`src/rtl/instr_sequencer_pkg.sv`:
```
// Shared definitions for the instruction sequencer: FSM state encoding.
package instr_sequencer_pkg;

  localparam int unsigned STATE_W = 2;

  typedef enum logic [STATE_W-1:0] {
    StIdle,
    StIssue,
    StWaitDone,
    StHalt
  } state_e;

endpackage

```
`src/rtl/instr_sequencer_if.sv`:
```
// Valid/ready instruction channel from the sequencer to the coprocessor, plus its done pulse.
interface instr_sequencer_if #(
  parameter int unsigned INSTR_W = 22
) ();

  logic [INSTR_W-1:0] instr;
  logic               instr_valid;
  logic               instr_ready;
  logic               done;

  modport master (output instr, output instr_valid, input instr_ready, input done);
  modport slave  (input instr, input instr_valid, output instr_ready, output done);

endinterface

```
`src/rtl/instr_sequencer_btn_pulse.sv`:
```
// Debounces a raw active-low button and emits one single-cycle pulse per registered press.
module btn_pulse #(
  parameter int unsigned DEB_CYCLES = 50000
) (
  input  logic clk,
  input  logic rst_n,
  input  logic btn_n_i,
  output logic pulse_o
);

  localparam int unsigned CntW = (DEB_CYCLES > 1) ? $clog2(DEB_CYCLES) : 1;
  localparam logic [CntW-1:0] CntMax = CntW'(DEB_CYCLES - 1);

  logic            sync1_q, sync2_q;
  logic            fired_q, fired_d;
  logic            pulse_q, pulse_d;
  logic [CntW-1:0] cnt_q, cnt_d;

  always_ff @(posedge clk or negedge rst_n) begin
    if (!rst_n) begin
      sync1_q <= 1'b1;
      sync2_q <= 1'b1;
      fired_q <= 1'b0;
      pulse_q <= 1'b0;
      cnt_q   <= '0;
    end else begin
      sync1_q <= btn_n_i;
      sync2_q <= sync1_q;
      fired_q <= fired_d;
      pulse_q <= pulse_d;
      cnt_q   <= cnt_d;
    end
  end

  // Any high sample restarts the stability window; fired_q blocks repeats until release.
  always_comb begin
    cnt_d   = cnt_q;
    fired_d = fired_q;
    pulse_d = 1'b0;
    if (sync2_q) begin
      cnt_d   = '0;
      fired_d = 1'b0;
    end else if (!fired_q) begin
      if (cnt_q == CntMax) begin
        pulse_d = 1'b1;
        fired_d = 1'b1;
        cnt_d   = '0;
      end else begin
        cnt_d = cnt_q + CntW'(1);
      end
    end
  end

  assign pulse_o = pulse_q;

endmodule

```
`src/rtl/instr_sequencer.sv`:
```
// Steps through a small program memory, issuing one instruction per step (or auto-run) to a
// coprocessor over a valid/ready channel and waiting for its done pulse.
module instr_sequencer
  import instr_sequencer_pkg::*;
#(
  parameter int unsigned INSTR_W    = 22,
  parameter int unsigned DEPTH      = 32,
  parameter int unsigned PTR_W      = 5,
  parameter int unsigned DEB_CYCLES = 50000,
  parameter int unsigned WRAP       = 1
) (
  input  logic                 clk,
  input  logic                 rst_n,
  input  logic                 step_btn_n,
  input  logic                 mode_auto,
  input  logic [PTR_W:0]       prog_len,
  input  logic                 ld_en,
  input  logic [PTR_W-1:0]     ld_addr,
  input  logic [INSTR_W-1:0]   ld_data,
  instr_sequencer_if.master    bus,
  output logic [PTR_W-1:0]     pc,
  output logic                 halted,
  output logic                 busy
);

  localparam int unsigned LenW = PTR_W + 1;

  logic               step_pulse;
  logic               mode_sync_q, mode_q;
  state_e             state_q, state_d;
  logic [PTR_W-1:0]   pc_q, pc_d;
  logic               run_q, run_d;
  logic [LenW-1:0]    last_idx;
  logic               at_last;
  logic               mem_wr;
  logic [INSTR_W-1:0] mem_q [DEPTH];

  btn_pulse #(
    .DEB_CYCLES(DEB_CYCLES)
  ) u_btn (
    .clk    (clk),
    .rst_n  (rst_n),
    .btn_n_i(step_btn_n),
    .pulse_o(step_pulse)
  );

  // Out-of-range lengths fall back to the full memory.
  always_comb begin
    if (prog_len == '0 || prog_len > LenW'(DEPTH)) begin
      last_idx = LenW'(DEPTH - 1);
    end else begin
      last_idx = prog_len - LenW'(1);
    end
  end

  assign at_last = ({1'b0, pc_q} == last_idx);
  assign mem_wr  = ld_en && (state_q == StIdle || state_q == StHalt) && (32'(ld_addr) < DEPTH);

  always_ff @(posedge clk) begin
    if (mem_wr) begin
      mem_q[ld_addr] <= ld_data;
    end
  end

  always_ff @(posedge clk or negedge rst_n) begin
    if (!rst_n) begin
      mode_sync_q <= 1'b0;
      mode_q      <= 1'b0;
      state_q     <= StIdle;
      pc_q        <= '0;
      run_q       <= 1'b0;
    end else begin
      mode_sync_q <= mode_auto;
      mode_q      <= mode_sync_q;
      state_q     <= state_d;
      pc_q        <= pc_d;
      run_q       <= run_d;
    end
  end

  always_comb begin
    state_d         = state_q;
    pc_d            = pc_q;
    run_d           = run_q;
    bus.instr_valid = 1'b0;
    bus.instr       = '0;
    // Leaving auto mode lets the in-flight instruction finish, then parks in idle.
    if (!mode_q) begin
      run_d = 1'b0;
    end
    case (state_q)
      StIdle: begin
        if (step_pulse) begin
          state_d = StIssue;
          run_d   = mode_q;
        end
      end
      StIssue: begin
        bus.instr_valid = 1'b1;
        bus.instr       = mem_q[pc_q];
        if (step_pulse) begin
          run_d = 1'b0;
        end
        if (bus.instr_ready) begin
          state_d = StWaitDone;
        end
      end
      StWaitDone: begin
        if (step_pulse) begin
          run_d = 1'b0;
        end
        if (bus.done) begin
          if (at_last && WRAP == 0) begin
            state_d = StHalt;
            run_d   = 1'b0;
          end else begin
            pc_d    = at_last ? '0 : pc_q + PTR_W'(1);
            state_d = run_d ? StIssue : StIdle;
          end
        end
      end
      StHalt: begin
        if (step_pulse) begin
          pc_d    = '0;
          run_d   = 1'b0;
          state_d = StIdle;
        end
      end
      default: state_d = StIdle;
    endcase
  end

  assign pc     = pc_q;
  assign halted = (state_q == StHalt);
  assign busy   = (state_q == StIssue) || (state_q == StWaitDone);

endmodule

```
`src/flat_wrapper.sv`:
```
// flat-port wrapper written by rule: the top's interface ports become plain ports
module instr_sequencer_flat import instr_sequencer_pkg::*;
#(
  parameter int unsigned INSTR_W    = 22,
  parameter int unsigned DEPTH      = 32,
  parameter int unsigned PTR_W      = 5,
  parameter int unsigned DEB_CYCLES = 50000,
  parameter int unsigned WRAP       = 1
)
  (clk, rst_n, step_btn_n, mode_auto, prog_len, ld_en, ld_addr, ld_data, pc, halted, busy, bus_instr, bus_instr_valid, bus_instr_ready, bus_done);
  instr_sequencer_if #(.INSTR_W(INSTR_W)) bus_i ();
  input  logic clk;
  input  logic rst_n;
  input  logic step_btn_n;
  input  logic mode_auto;
  input  logic [PTR_W:0] prog_len;
  input  logic ld_en;
  input  logic [PTR_W-1:0] ld_addr;
  input  logic [INSTR_W-1:0] ld_data;
  output logic [PTR_W-1:0] pc;
  output logic halted;
  output logic busy;
  output wire logic [$bits(bus_i.instr)-1:0] bus_instr;
  output wire logic [$bits(bus_i.instr_valid)-1:0] bus_instr_valid;
  input wire logic [$bits(bus_i.instr_ready)-1:0] bus_instr_ready;
  input wire logic [$bits(bus_i.done)-1:0] bus_done;
  assign bus_instr = bus_i.instr;
  assign bus_instr_valid = bus_i.instr_valid;
  assign bus_i.instr_ready = bus_instr_ready;
  assign bus_i.done = bus_done;
  instr_sequencer #(.INSTR_W(INSTR_W), .DEPTH(DEPTH), .PTR_W(PTR_W), .DEB_CYCLES(DEB_CYCLES), .WRAP(WRAP)) u_core (.clk(clk), .rst_n(rst_n), .step_btn_n(step_btn_n), .mode_auto(mode_auto), .prog_len(prog_len), .ld_en(ld_en), .ld_addr(ld_addr), .ld_data(ld_data), .bus(bus_i), .pc(pc), .halted(halted), .busy(busy));
endmodule
```
`config.mk`:
```
export PLATFORM = asap7
export DESIGN_NAME = instr_sequencer_flat
export DESIGN_NICKNAME = d
export VERILOG_FILES = /design/src/rtl/instr_sequencer_pkg.sv /design/src/rtl/instr_sequencer_if.sv /design/src/rtl/instr_sequencer_btn_pulse.sv /design/src/rtl/instr_sequencer.sv /design/src/flat_wrapper.sv
export SDC_FILE = /design/constraint.sdc
export NUM_CORES = 1
export LEC_CHECK = 0
export BUFFER_PORTS_ARGS = -buffer_cell BUFx2_ASAP7_75t_R
export CORE_MARGIN = 2
export CORE_UTILIZATION = 35
export CORNER = BC
export DETAILED_ROUTE_END_ITERATION = 10
export PLACE_DENSITY = 0.53
export RECOVER_POWER = 25
export SYNTH_ARGS = -nofsm -noshare
export SYNTH_HDL_FRONTEND = slang
export SYNTH_SLANG_ARGS = --single-unit
```
`constraint.sdc`:
```
# times in ps, capacitances in fF
create_clock -name clk -period 480 [get_ports clk]
set_input_delay 24 -clock clk [delete_from_list [all_inputs] [get_ports clk]]
set_output_delay 24 -clock clk [all_outputs]
set_load 2 [all_outputs]
```
-- Word level (Yosys, flattened, before mapping)
Memory sizes are Yosys's and may differ from the RTL's.
Index checks and enable logic that the tools add are counted.
Widths: inputs -> output; s select.
- reductions and logical operators: 10
- magnitude comparators: 1
- mux-type cells: 28
- add/subtract/negate cells: 3
- eq/ne operators: 10
- operators by type and width (kind ; number):
    $mux 16 ; 3
    $mux 22 ; 1
    $add 16x1->16 const B ; 1
    $eq 16x16->1 const B ; 1
    $mux 5 ; 3
    $mux 1 ; 13
    $pmux 5 s2 ; 1
    $mux 2 ; 4
    $ne 2x2->1 const B ; 4
    $pmux 2 s4 ; 1
    $eq 5x6->1 ; 1
    $gt 6x6->1 const B ; 1
    $logic_not 6->1 ; 1
    $mux 6 ; 1
    $sub 6x1->6 const B ; 1
    $add 5x1->5 const B ; 1
    $eq 2x2->1 const B ; 2
    $reduce_and 4->1 ; 1
    $logic_or 1x1->1 ; 3
    $pmux 1 s3 ; 1
    $reduce_and 3->1 ; 1
    $eq 2x1->1 const B ; 1
    $logic_not 2->1 ; 1
    $ne 2x1->1 const B ; 1
    other kinds (3) ; 3
- bits in writable memories: 704
- bits of input ports: 40
- memories kept: 1
- register bits: 30
- memory list (memory ; words ; bits a word ; read ports ; clocked after Yosys merged registers in ; write ports ; RTL line ; text):
    u_core.mem_q ; 32 ; 22 ; 1 ; 0 ; 1 ; instr_sequencer.sv:36 ; logic [INSTR_W-1:0] mem_q [DEPTH];

-- Depth between registers and ports, before layout
Gate-level depths: netlist of run 1.
- depth after elaboration: 7
- depth in mapped cells: 9
- mapped depth without buffers: 6

-- Hierarchy
From an unflattened synthesis of run 1, not the netlist that was laid out.
- cell total of the unflattened synthesis: 3466
- area, all modules: 476.110 µm²
- modules (own cells, without submodules) (module ; times used ; area an instance (µm²) ; cells each):
    instr_sequencer ; 1 ; 459.897 ; 3354
    btn_pulse ; 1 ; 16.213 ; 112

-- Least setup slack after synthesis of run 1
No wires, ideal clock.
- kind: register to output
- start point: reg u_core.pc_q[0], in the netlist u_core.pc[0]
- end point: out bus_instr[21]
- slack: 241.3 ps
- stages on the path, launching flop included: 9
- buffers on the path: 2
- data arrival time: 214.7 ps
- cell sequence: DFFASRHQNx1 > INVx1 > AND2x2 > BUFx2 > BUFx2 > AO221x1 > AO21x1 > NAND3x1 > AO33x2
- word-level cells in the longest chain between the ends: 2
- ends and longest elaborated chain (what ; RTL line ; text):
    start, declared ; instr_sequencer.sv:31 ; logic [PTR_W-1:0] pc_q, pc_d;
    start signal, assigned ; instr_sequencer.sv:76 ; pc_q <= pc_d;
    $mem_v2 32x22 ; -- ;
    $mux 22 ; instr_sequencer.sv:91 ; case (state_q)
    end, declared ; flat_wrapper.sv:23 ; output wire logic [$bits(bus_i.instr)-1:0] bus_instr;
Every way passes these cells.

-- Worst setup path in the final report of run 1
- start point: reg u_core.pc_q[1], in the netlist u_core.pc[1]
- end point: out bus_instr[6]
The elaborated chain is that of the path after synthesis.

==> results by group, run 1 <==
Layout
  – Nets: 3,406
  – Most frequent cells in the layout: AO21x1 (960), NOR2x1 (719), DFFHQNx1 (704)
  – Diode count: 0
  – Share of layout cells above drive strength 1: 15.7%
  – Area growth from synthesis to layout: 3.07%
  – Final instance area: 488 um^2
  – Finished Layout Cells: 3,733
  – Most common cell after layout, fill and taps aside: AO21x1

Yosys
  – Seq/Total Area, Yosys: 45.8%
  – Synth Area per Inst: 0.136 um^2
  – Mapped cell area: 473 um^2
  – YS warnings: 1
  – Primary FF master, synth: DFFHQNx1
  – Post-synth ARST share: 4.09%
  – Seq cells post-synth: 734
  – Post-synth cell types: 43
  – Mapped Cells: 3,470

Power
  – Power share of the clock group: 26.1%
  – Lkg Pwr: 286 nW
  – P_int: 4.95 mW
  – Combinational group share of total power: 20.8%
  – Sequential Power Share: 53.2%
  – Switching Share: 25.8%
  – Power per cell area: 13,700 nW/um^2
  – Switching Power: 1.72 mW
  – Peak supply drop: 0.00418 V

Drt
  – Antenna viol nets, final: 0
  – M4 wire length: 875 um
  – DR WL/cell: 3.39 um
  – M3 WL: 5.95 mm
  – DRT Pass-1 Iters: 5
  – Vias per cell: 8.53
  – WL final: 12.7 mm
  – Vias: 31,800
  – Initial DRC count: 822
  – DRC: 0
  – M2 Wirelength: 5.62 mm

Clock network
  – Num CTS Buffers: 39
  – CTS sink count: 734
  – Number of H-tree levels: 2
  – Clock root cell: BUFx8
  – CTS tree: done
  – Clock transition at the registers of the reported paths: 16 ps
  – Post-CTS resize count: 0
  – Clk Latency, worst-skew pair: 75 ps
  – Clock buffer depth: 3

Job
  – Max_cap viols: 0

Die
  – Die Area: 1660 um^2
  – Top Ports: 70
  – Die Y: 40.8 um
  – Initial Utilization: 35.4%
  – Die Wd: 40.8 um
  – Core area: 1340 um^2
  – # rows: 135

STA
  – Max-slew violation count: 0
  – Setup violators final: 0
  – Max Fclk: 2140 MHz
  – Fin crit share: 97.2%
  – Slew HR: 3.88%
  – RSZ-0062 raised after global routing: no
  – Worst Skew: 7.62 ps
  – Fin. Hold Viols: 0
  – Setup TNS Final: 0 ps
  – Crit path time final: 466 ps
  – Slew @ Worst Pin: 308 ps

Critical path
  – FF-to-FF setup slack: 147 ps
  – RR Startpoint: u_core.pc[3]$_DFFE_PN0P_
  – Crit path kind: flop to primary output
  – CP peak stage delay: 67 ps
  – Critical Path RT: 456 ps
  – Most frequent CP cell: AO221x1
  – Max FO, Critical Path: 36
  – CP startpoint: u_core.pc[1]$_DFFE_PN0P_
  – R2r endpoint: u_core.pc[0]$_DFFE_PN0P_
  – Crit path capture: bus_instr[6]
  – Worst path slowest cell: DFFASRHQNx1
  – Worst reg-to-reg path cell count: 5
  – Crit start category: flop
  – Crit path DAT: 442 ps
  – Crit path cell chain: INVx3 > AND2x2 > BUFx6f > AO221x1 > AO221x1 > NAND3x1 > AO33x2 > BUFx2
  – CP Capture Type: primary output

Global route
  – First-pass GRT wire length: 17.8 mm
  – GRT Util Overall: 8.73%
  – Total gr overflow: 0
  – Largest net degree at the start of global routing: 101
  – Vias in the first global route: 26,700

Placement
  – PortBufs: 69
  – Placer congestion estimate: 0.544
  – Placed Cells: 3,617
  – Final HPWL from detailed placement: 6.99 mm
  – Area post-placement: 468 um^2

Hold path
  – Min-delay worst type: primary input to flop

Run status
  – Run status: complete, no violations
[power by group through the flow]
stage	clock network (mW)	registers [mW]	logic, mW
final	1.74	3.55	1.39
after global routing	1.81	3.58	1.45
after CTS	1.76	3.55	1.38
after detailed placement	0	3.62	1.37
after global placement	0	3.62	1.36
after floorplan	0	3.58	1.29
[critical path: cells and delay by family, from the launching register on]
kind	cells	cell delay (ps)
DFF	1	67
buffers and inverters	3	84
and+or+nand+nor	2	77
AOI/OAI and AO/OA	3	92
[layer usage]
layer	global-route usage, %	share of wire [%]
M2	22.5	44
M3	17.4	47
M4	1.29	6.9
M5	1.12	1.6
M6	0	0
M7	0	0
[logic make-up (layout without fill, tap and decap cells)]
family                 count (synthesis)  after routing  share of synthesized area [%]
AO/OA/AOI/OAI                       1264           1264                           26.5
other                                  1             30                        0.00924
flip-flops                           734            734                           45.8
XOR/XNOR                              13             13                          0.447
buffers and inverters                380            276                           5.90
AND/OR/NAND/NOR                     1078           1078                           21.4
[worst min path at each step]
stage	to	from	cells after the start	slack [ps]
detailed placement	u_core.u_btn.sync1_q$_DFF_PN1_	step_btn_n	1	25
floorplan	u_core.u_btn.sync1_q$_DFF_PN1_	rst_n	0	-2
global placement	u_core.u_btn.sync1_q$_DFF_PN1_	step_btn_n	1	25
CTS	u_core.mem_q[4][15]$_DFFE_PP_	ld_data[15]	3	1
global route	u_core.mem_q[12][0]$_DFFE_PP_	ld_data[0]	3	4
finish	u_core.mem_q[4][8]$_DFFE_PP_	ld_data[8]	3	5
[layout make-up]
| cell class | instances | area, um^2 |
|---|---|---|
| Fill cell | 6260 | 849 |
| Multi-Input combinational cell | 2355 | 229 |
| Sequential cell | 734 | 217 |
| Clock buffer | 63 | 15.6 |
| Timing Repair Buffer | 162 | 13.1 |
| Tap cell | 338 | 9.86 |
| Inverter | 44 | 2.03 |
| Tie cell | 30 | 1.31 |
| Clock inverter | 7 | 0.569 |
[state kept, by name, indices dropped and copies added (netlist names)]
signal / flops
u_core.mem_q: 704
u_core.mode_q: 1
u_core.mode_sync_q: 1
u_core.pc: 5
u_core.run_q: 1
u_core.state_q: 2
u_core.u_btn.cnt_q: 16
u_core.u_btn.fired_q: 1
u_core.u_btn.pulse_o: 1
u_core.u_btn.sync1_q: 1
u_core.u_btn.sync2_q: 1
[timing repair]
action | in CTS | in global routing
setup endpoints to repair | 0 | 0
setup buffers | 0 | 0
endpoints found under the hold margin | 596 | 0
hold buffers | 46 | 0
[cell usage after synthesis, types with 12 or more instances]
cell type / n / area share, %
BUFx3: 29 / 0.54
AO21x1: 960 / 18
OA21x2: 12 / 0.26
OR3x1: 17 / 0.31
AO21x2: 37 / 0.80
AO33x2: 21 / 0.65
NOR2x1: 720 / 13
NAND3x1: 81 / 2.7
DFFHQNx1: 704 / 43
NAND2x1: 29 / 0.54
BUFx2: 289 / 4.5
AND2x2: 174 / 3.2
AND3x1: 20 / 0.37
DFFASRHQNx1: 30 / 2.4
INVx1: 43 / 0.40
AO221x1: 192 / 5.9
OA211x2: 24 / 0.59
[through the flow]
stage                     setup WS, ps  util, %  hold WS (ps)  power, mW
after CTS                         18.0     36.5          1.19       6.69
final                             13.6     36.5          5.00       6.67
after detailed placement           106     35.1          25.2       4.98
after global routing              2.03     36.5          4.12       6.84
after global placement             108     35.1          25.2       4.98
after floorplan                    241        -         -1.79       4.87
Power figures use the tool's default switching activity.
==> run 2: changes to the inputs <==
CTS_BUF_LIST = BUFx16f_ASAP7_75t_R   (was default)
==> results by group, run 2 (same netlist as run 1, synthesis figures left out) <==
STA
  – Setup violators final: 0 (unchanged)
  – Slew @ Worst Pin: 305 ps (was 308 ps)
  – Max Fclk: 2220 MHz (was 2140 MHz)
  – Crit path time final: 450 ps (was 466 ps)
  – Fin crit share: 93.8% (was 97.2%)
  – Worst Skew: 5.66 ps (was 7.62 ps)
  – Fin. Hold Viols: 0 (unchanged)
  – RSZ-0062 raised after global routing: no (unchanged)
  – Slew HR: 4.73% (was 3.88%)
  – Setup TNS Final: 0 ps (unchanged)
  – Max-slew violation count: 0 (unchanged)

Drt
  – DRC: 0 (unchanged)
  – WL final: 12.6 mm (was 12.7 mm)
  – Initial DRC count: 814 (was 822)
  – M4 wire length: 927 um (was 875 um)
  – DR WL/cell: 3.40 um (was 3.39 um)
  – Vias per cell: 8.51 (was 8.53)
  – Vias: 31,600 (was 31,800)
  – Antenna viol nets, final: 0 (unchanged)
  – DRT Pass-1 Iters: 6 (was 5)
  – M3 WL: 5.93 mm (was 5.95 mm)
  – M2 Wirelength: 5.57 mm (was 5.62 mm)

Clock network
  – Clock transition at the registers of the reported paths: 16 ps (about the same)
  – CTS sink count: 734 (unchanged)
  – Postcts setup bufs: 0 (unchanged)
  – CTS tree: done (unchanged)
  – Number of H-tree levels: 2 (unchanged)
  – Num CTS Buffers: 39 (unchanged)
  – Clock buffer depth: 3 (unchanged)
  – Clk Latency, worst-skew pair: 65 ps (was 75 ps)
  – Clock root cell: BUFx16f (was BUFx8)

Layout
  – Most common cell after layout, fill and taps aside: AO21x1 (unchanged)
  – Max FFs per register: 704 (unchanged)
  – Share of layout cells above drive strength 1: 15.1% (was 15.7%)
  – Nets: 3,390 (was 3,406)
  – Largest register by flop count: u_core.mem_q (unchanged)
  – Final Util: 36.3% (was 36.5%)
  – Area growth from synthesis to layout: 2.60% (was 3.07%)
  – Most frequent cells in the layout: AO21x1 (960), NOR2x1 (719), DFFHQNx1 (704) (unchanged)
  – Diode count: 0 (unchanged)

Power
  – Power per cell area: 13,600 nW/um^2 (was 13,700 nW/um^2)
  – Peak supply drop: 0.00410 V (was 0.00418 V)
  – Lkg Pwr: 284 nW (was 286 nW)

Critical path
  – Max FO, Critical Path: 36 (unchanged)
  – Critical Path RT: 456 ps (about the same)
  – CP Capture Type: primary output (unchanged)
  – Crit path kind: flop to primary output (unchanged)
  – Crit start category: flop (unchanged)
  – Crit path DAT: 426 ps (was 442 ps)

Placement
  – Placer congestion estimate: 0.544 (unchanged)
  – Final HPWL from detailed placement: 6.99 mm (unchanged)
  – PortBufs: 69 (unchanged)

Hold path
  – Min-delay worst type: primary input to flop (unchanged)

Die
  – Core area: 1340 um^2 (unchanged)
  – # rows: 135 (unchanged)
  – Top Ports: 70 (unchanged)
  – Initial Utilization: 35.4% (unchanged)
  – Die Wd: 40.8 um (unchanged)
  – Die Area: 1660 um^2 (unchanged)
  – Die Y: 40.8 um (unchanged)

Job
  – Max_cap viols: 0 (unchanged)

Global route
  – Total gr overflow: 0 (unchanged)
  – Largest net degree at the start of global routing: 101 (unchanged)
  – Vias in the first global route: 26,600 (was 26,700)
  – First-pass GRT wire length: 17.8 mm (about the same)
  – GRT Util Overall: 8.72% (was 8.73%)

Run status
  – Run status: complete, no violations (unchanged)
## run 2: timing repair
item / 4_1_cts / 5_1_grt
gates resized for setup: 0 / 0
hold buffers: 30 / 0
endpoints found under the hold margin: 92 / 0
## run 2: area by class of cell
class	instances	area, um^2
Multi-Input combinational cell	2355	229
Tap cell	338	9.86
Timing Repair Buffer	146	11.9
Fill cell	6263	851
Clock buffer	42	13.5
Inverter	44	2.03
Clock inverter	28	1.66
Tie cell	30	1.31
Sequential cell	734	217
## run 2: worst max-delay path, cell delays in order (launching register included)
cell and delay [ps]:
DFFASRHQNx1 67, INVx3 35, AND2x2 63, BUFx6f 31, AO221x1 37, AO221x1 25
NAND3x1 14, AO33x2 28, BUFx2 18
## run 2: worst paths after layout
check,cells after the start,slack [ps],from,to
worst max register to register,5,147,u_core.pc[3]$_DFFE_PN0P_,u_core.pc[1]$_DFFE_PN0P_
worst max-delay path,8,30,u_core.pc[1]$_DFFE_PN0P_,bus_instr[6]
max in group asynchronous,4,416,rst_n,u_core.u_btn.sync2_q$_DFF_PN1_
min in group asynchronous,4,12,rst_n,u_core.u_btn.cnt_q[3]$_DFFE_PN0P_
worst min register to register,1,31,u_core.u_btn.sync1_q$_DFF_PN1_,u_core.u_btn.sync2_q$_DFF_PN1_
worst min-delay path,2,7,ld_data[20],u_core.mem_q[25][20]$_DFFE_PP_
## run 2: report_power, final
group / switching [mW] / internal, mW / leakage, nW / total (mW)
Combinational: 0.501 / 0.882 / 162 / 1.38
Sequential: 0.386 / 3.16 / 107 / 3.55
Clock: 0.842 / 0.817 / 14.6 / 1.66
Total: 1.73 / 4.86 / 284 / 6.59
## run 2: through the flow
stage	worst slack [ps]	area (um^2)	instances	hold slack, ps	power, mW
finish	29.8	486	3717	7.07	6.59
global route	13.4	486	3717	4.80	6.76
CTS	26.2	486	3717	0.425	6.61
detailed placement	106	468	3617	25.2	4.98
global placement	108	468	3617	25.2	4.98
floorplan	241	475	3499	-1.79	4.87
## run 2: layer usage
metal,GRT usage (%),share of wire (%)
M5,1.14,1.7
M7,0,0
M4,1.50,7.3
M2,22.3,44
M6,0,0
M3,17.4,47
==> run 3: changes to the inputs <==
MAX_ROUTING_LAYER = M5   (was default)
==> results by group, run 3 (same netlist as run 1, synthesis figures left out) <==
Drt
  – Vias: 31,300 (was 31,600)
  – Antenna viol nets, final: 0 (unchanged)
  – M3 WL: 5.93 mm (unchanged)
  – Vias per cell: 8.44 (was 8.51)
  – DR WL/cell: 3.38 um (was 3.40 um)
  – WL final: 12.6 mm (about the same)
  – Initial DRC count: 849 (was 814)
  – M2 Wirelength: 5.56 mm (was 5.57 mm)
  – DRT Pass-1 Iters: 6 (unchanged)
  – DRC: 0 (unchanged)
  – M4 wire length: 889 um (was 927 um)

Power
  – Power per cell area: 13,500 nW/um^2 (was 13,600 nW/um^2)
  – Peak supply drop: 0.00494 V (was 0.00410 V)
  – Lkg Pwr: 284 nW (about the same)

Hold path
  – Worst hold stages: 2 (unchanged)
  – Min-delay worst type: primary input to flop (unchanged)
  – Hold_sp: ld_data[11] (was ld_data[20])
  – Hold EP: u_core.mem_q[4][11]$_DFFE_PP_ (was u_core.mem_q[25][20]$_DFFE_PP_)

STA
  – RSZ-0062 raised after global routing: no (unchanged)
  – Max Fclk: 2290 MHz (was 2220 MHz)
  – Slew HR: 5.41% (was 4.73%)
  – Fin crit share: 90.8% (was 93.8%)
  – Crit path time final: 436 ps (was 450 ps)
  – Worst Skew: 6.74 ps (was 5.66 ps)
  – Max-slew violation count: 0 (unchanged)
  – Slew @ Worst Pin: 303 ps (was 305 ps)
  – Setup TNS Final: 0 ps (unchanged)
  – Setup violators final: 0 (unchanged)
  – Fin. Hold Viols: 0 (unchanged)

Clock network
  – Clock root cell: BUFx16f (unchanged)
  – Num CTS Buffers: 39 (unchanged)
  – Number of H-tree levels: 2 (unchanged)
  – Clock buffer depth: 3 (unchanged)
  – CTS sink count: 734 (unchanged)
  – Clk Latency, worst-skew pair: 65 ps (about the same)
  – Clock transition at the registers of the reported paths: 16 ps (about the same)
  – CTS tree: done (unchanged)

Global route
  – First-pass GRT wire length: 17.5 mm (was 17.8 mm)
  – Largest net degree at the start of global routing: 111 (was 101)
  – M3 Use GR: 17.2% (was 17.4%)
  – M4 usage: 1.76% (was 1.50%)
  – GRT Util Overall: 11.2% (was 8.72%)
  – Total gr overflow: 0 (unchanged)
  – M2 Use GR: 21.8% (was 22.3%)
  – Global route hottest layer: M2 (unchanged)
  – Vias in the first global route: 26,200 (was 26,600)

Critical path
  – CP Capture Type: primary output (unchanged)
  – Max FO, Critical Path: 38 (was 36)
  – Crit start category: flop (unchanged)
  – FF-to-FF setup slack: 146 ps (was 147 ps)
  – Worst reg-to-reg path cell count: 7 (was 5)
  – R2r endpoint: u_core.mem_q[22][17]$_DFFE_PP_ (was u_core.pc[1]$_DFFE_PN0P_)
  – Critical Path RT: 456 ps (about the same)
  – Crit path DAT: 412 ps (was 426 ps)
  – Crit path kind: flop to primary output (unchanged)
  – RR Startpoint: u_core.state_q[1]$_DFFE_PN0P_ (was u_core.pc[3]$_DFFE_PN0P_)

Placement
  – Placer congestion estimate: 0.585 (was 0.544)
  – PortBufs: 69 (unchanged)
  – Placed Cells: 3,617 (unchanged)
  – Area post-placement: 469 um^2 (was 468 um^2)
  – Final HPWL from detailed placement: 6.89 mm (was 6.99 mm)

Layout
  – Most common cell after layout, fill and taps aside: AO21x1 (unchanged)
  – Largest register by flop count: u_core.mem_q (unchanged)
  – Final instance area: 485 um^2 (was 486 um^2)
  – Diode count: 0 (unchanged)
  – Area growth from synthesis to layout: 2.50% (was 2.60%)
  – Fillers: 6,262 (was 6,263)
  – Most frequent cells in the layout: AO21x1 (960), NOR2x1 (719), DFFHQNx1 (704) (unchanged)
  – Share of layout cells above drive strength 1: 14.9% (was 15.1%)
  – Nets: 3,386 (was 3,390)
  – Finished Layout Cells: 3,712 (was 3,717)
  – Max FFs per register: 704 (unchanged)

Job
  – Max_cap viols: 0 (unchanged)

Die
  – Initial Utilization: 35.4% (unchanged)
  – Top Ports: 70 (unchanged)
  – Die Area: 1660 um^2 (unchanged)
  – # rows: 135 (unchanged)
  – Core area: 1340 um^2 (unchanged)
  – Die Wd: 40.8 um (unchanged)
  – Die Y: 40.8 um (unchanged)

Run status
  – Run status: complete, no violations (unchanged)
-- run 3: cell types whose count changed in the layout (fill, tap and decap cells not counted) --
cell	delta
BUFx2	+1
INVx2	+4
BUFx3	-10
BUFx6f	+5
INVx5	-1
BUFx16f	-1
INVx3	-3
-- run 3: power by group --
group          total (mW)  leakage, nW  switching, mW  internal [mW]
registers            3.55          107          0.386           3.16
clock network        1.63         14.2          0.835          0.796
logic                1.38          162          0.502          0.881
total                6.56          284           1.72           4.84
-- run 3: worst max-delay path, cell delays in order, from the launching register on --
cell	delay, ps
DFFASRHQNx1	55
INVx3	39
AND2x2	65
BUFx6f	34
AO221x1	35
AO221x1	25
NAND3x1	14
AO33x2	29
BUFx2	19
-- run 3: what timing repair did --
| item | 4_1_cts | 5_1_grt |
|---|---|---|
| setup buffers | 0 | 0 |
| endpoints found under the hold margin | 73 | 0 |
| hold buffers | 26 | 0 |
| resized for setup | 0 | 0 |
-- run 3: metrics by stage --
step | power (mW) | worst slack [ps] | hold WS, ps | util, %
2_1_floorplan | 4.87 | 241 | -1.79 | -
3_3_place_gp | 4.98 | 121 | 25.2 | 35.1
3_5_place_dp | 4.98 | 122 | 25.3 | 35.1
4_1_cts | 6.58 | 48.4 | 0.138 | 36.3
5_1_grt | 6.73 | 28.5 | 4.00 | 36.3
6_report | 6.56 | 44.0 | 5.46 | 36.3
-- run 3: final cells by class --
type                            instances  area [um^2]  area share [%]
Sequential cell                       734          217            44.7
Clock buffer                           41         13.2            2.71
Multi-Input combinational cell       2355          229            47.1
Inverter                               44         2.03           0.418
Timing Repair Buffer                  142         11.8            2.44
Clock inverter                         28         1.57           0.325
Tap cell                              338         9.86            2.03
Tie cell                               30         1.31           0.271
-- run 3: per-layer routing --
metal | share of wire, % | vias up
M1 | - | 11700
M2 | 44 | 18100
M3 | 47 | 1429
M4 | 7.1 | 104
M5 | 1.4 | 0
M6 | 0 | 0
M7 | 0 | -
-- run 3: worst max-delay path by stage --
stage,startpoint,to,slack (ps),cells past startpoint
after global routing,u_core.pc[1]$_DFFE_PN0P_,bus_instr[9],28,8
after CTS,u_core.pc[0]$_DFFE_PN0P_,bus_instr[3],48,8
after floorplan,u_core.pc[0]$_DFFE_PN0P_,bus_instr[21],241,8
after detailed placement,u_core.pc[0]$_DFFE_PN0P_,bus_instr[3],122,8
after global placement,u_core.pc[0]$_DFFE_PN0P_,bus_instr[3],121,8
final,u_core.pc[1]$_DFFE_PN0P_,bus_instr[9],44,8
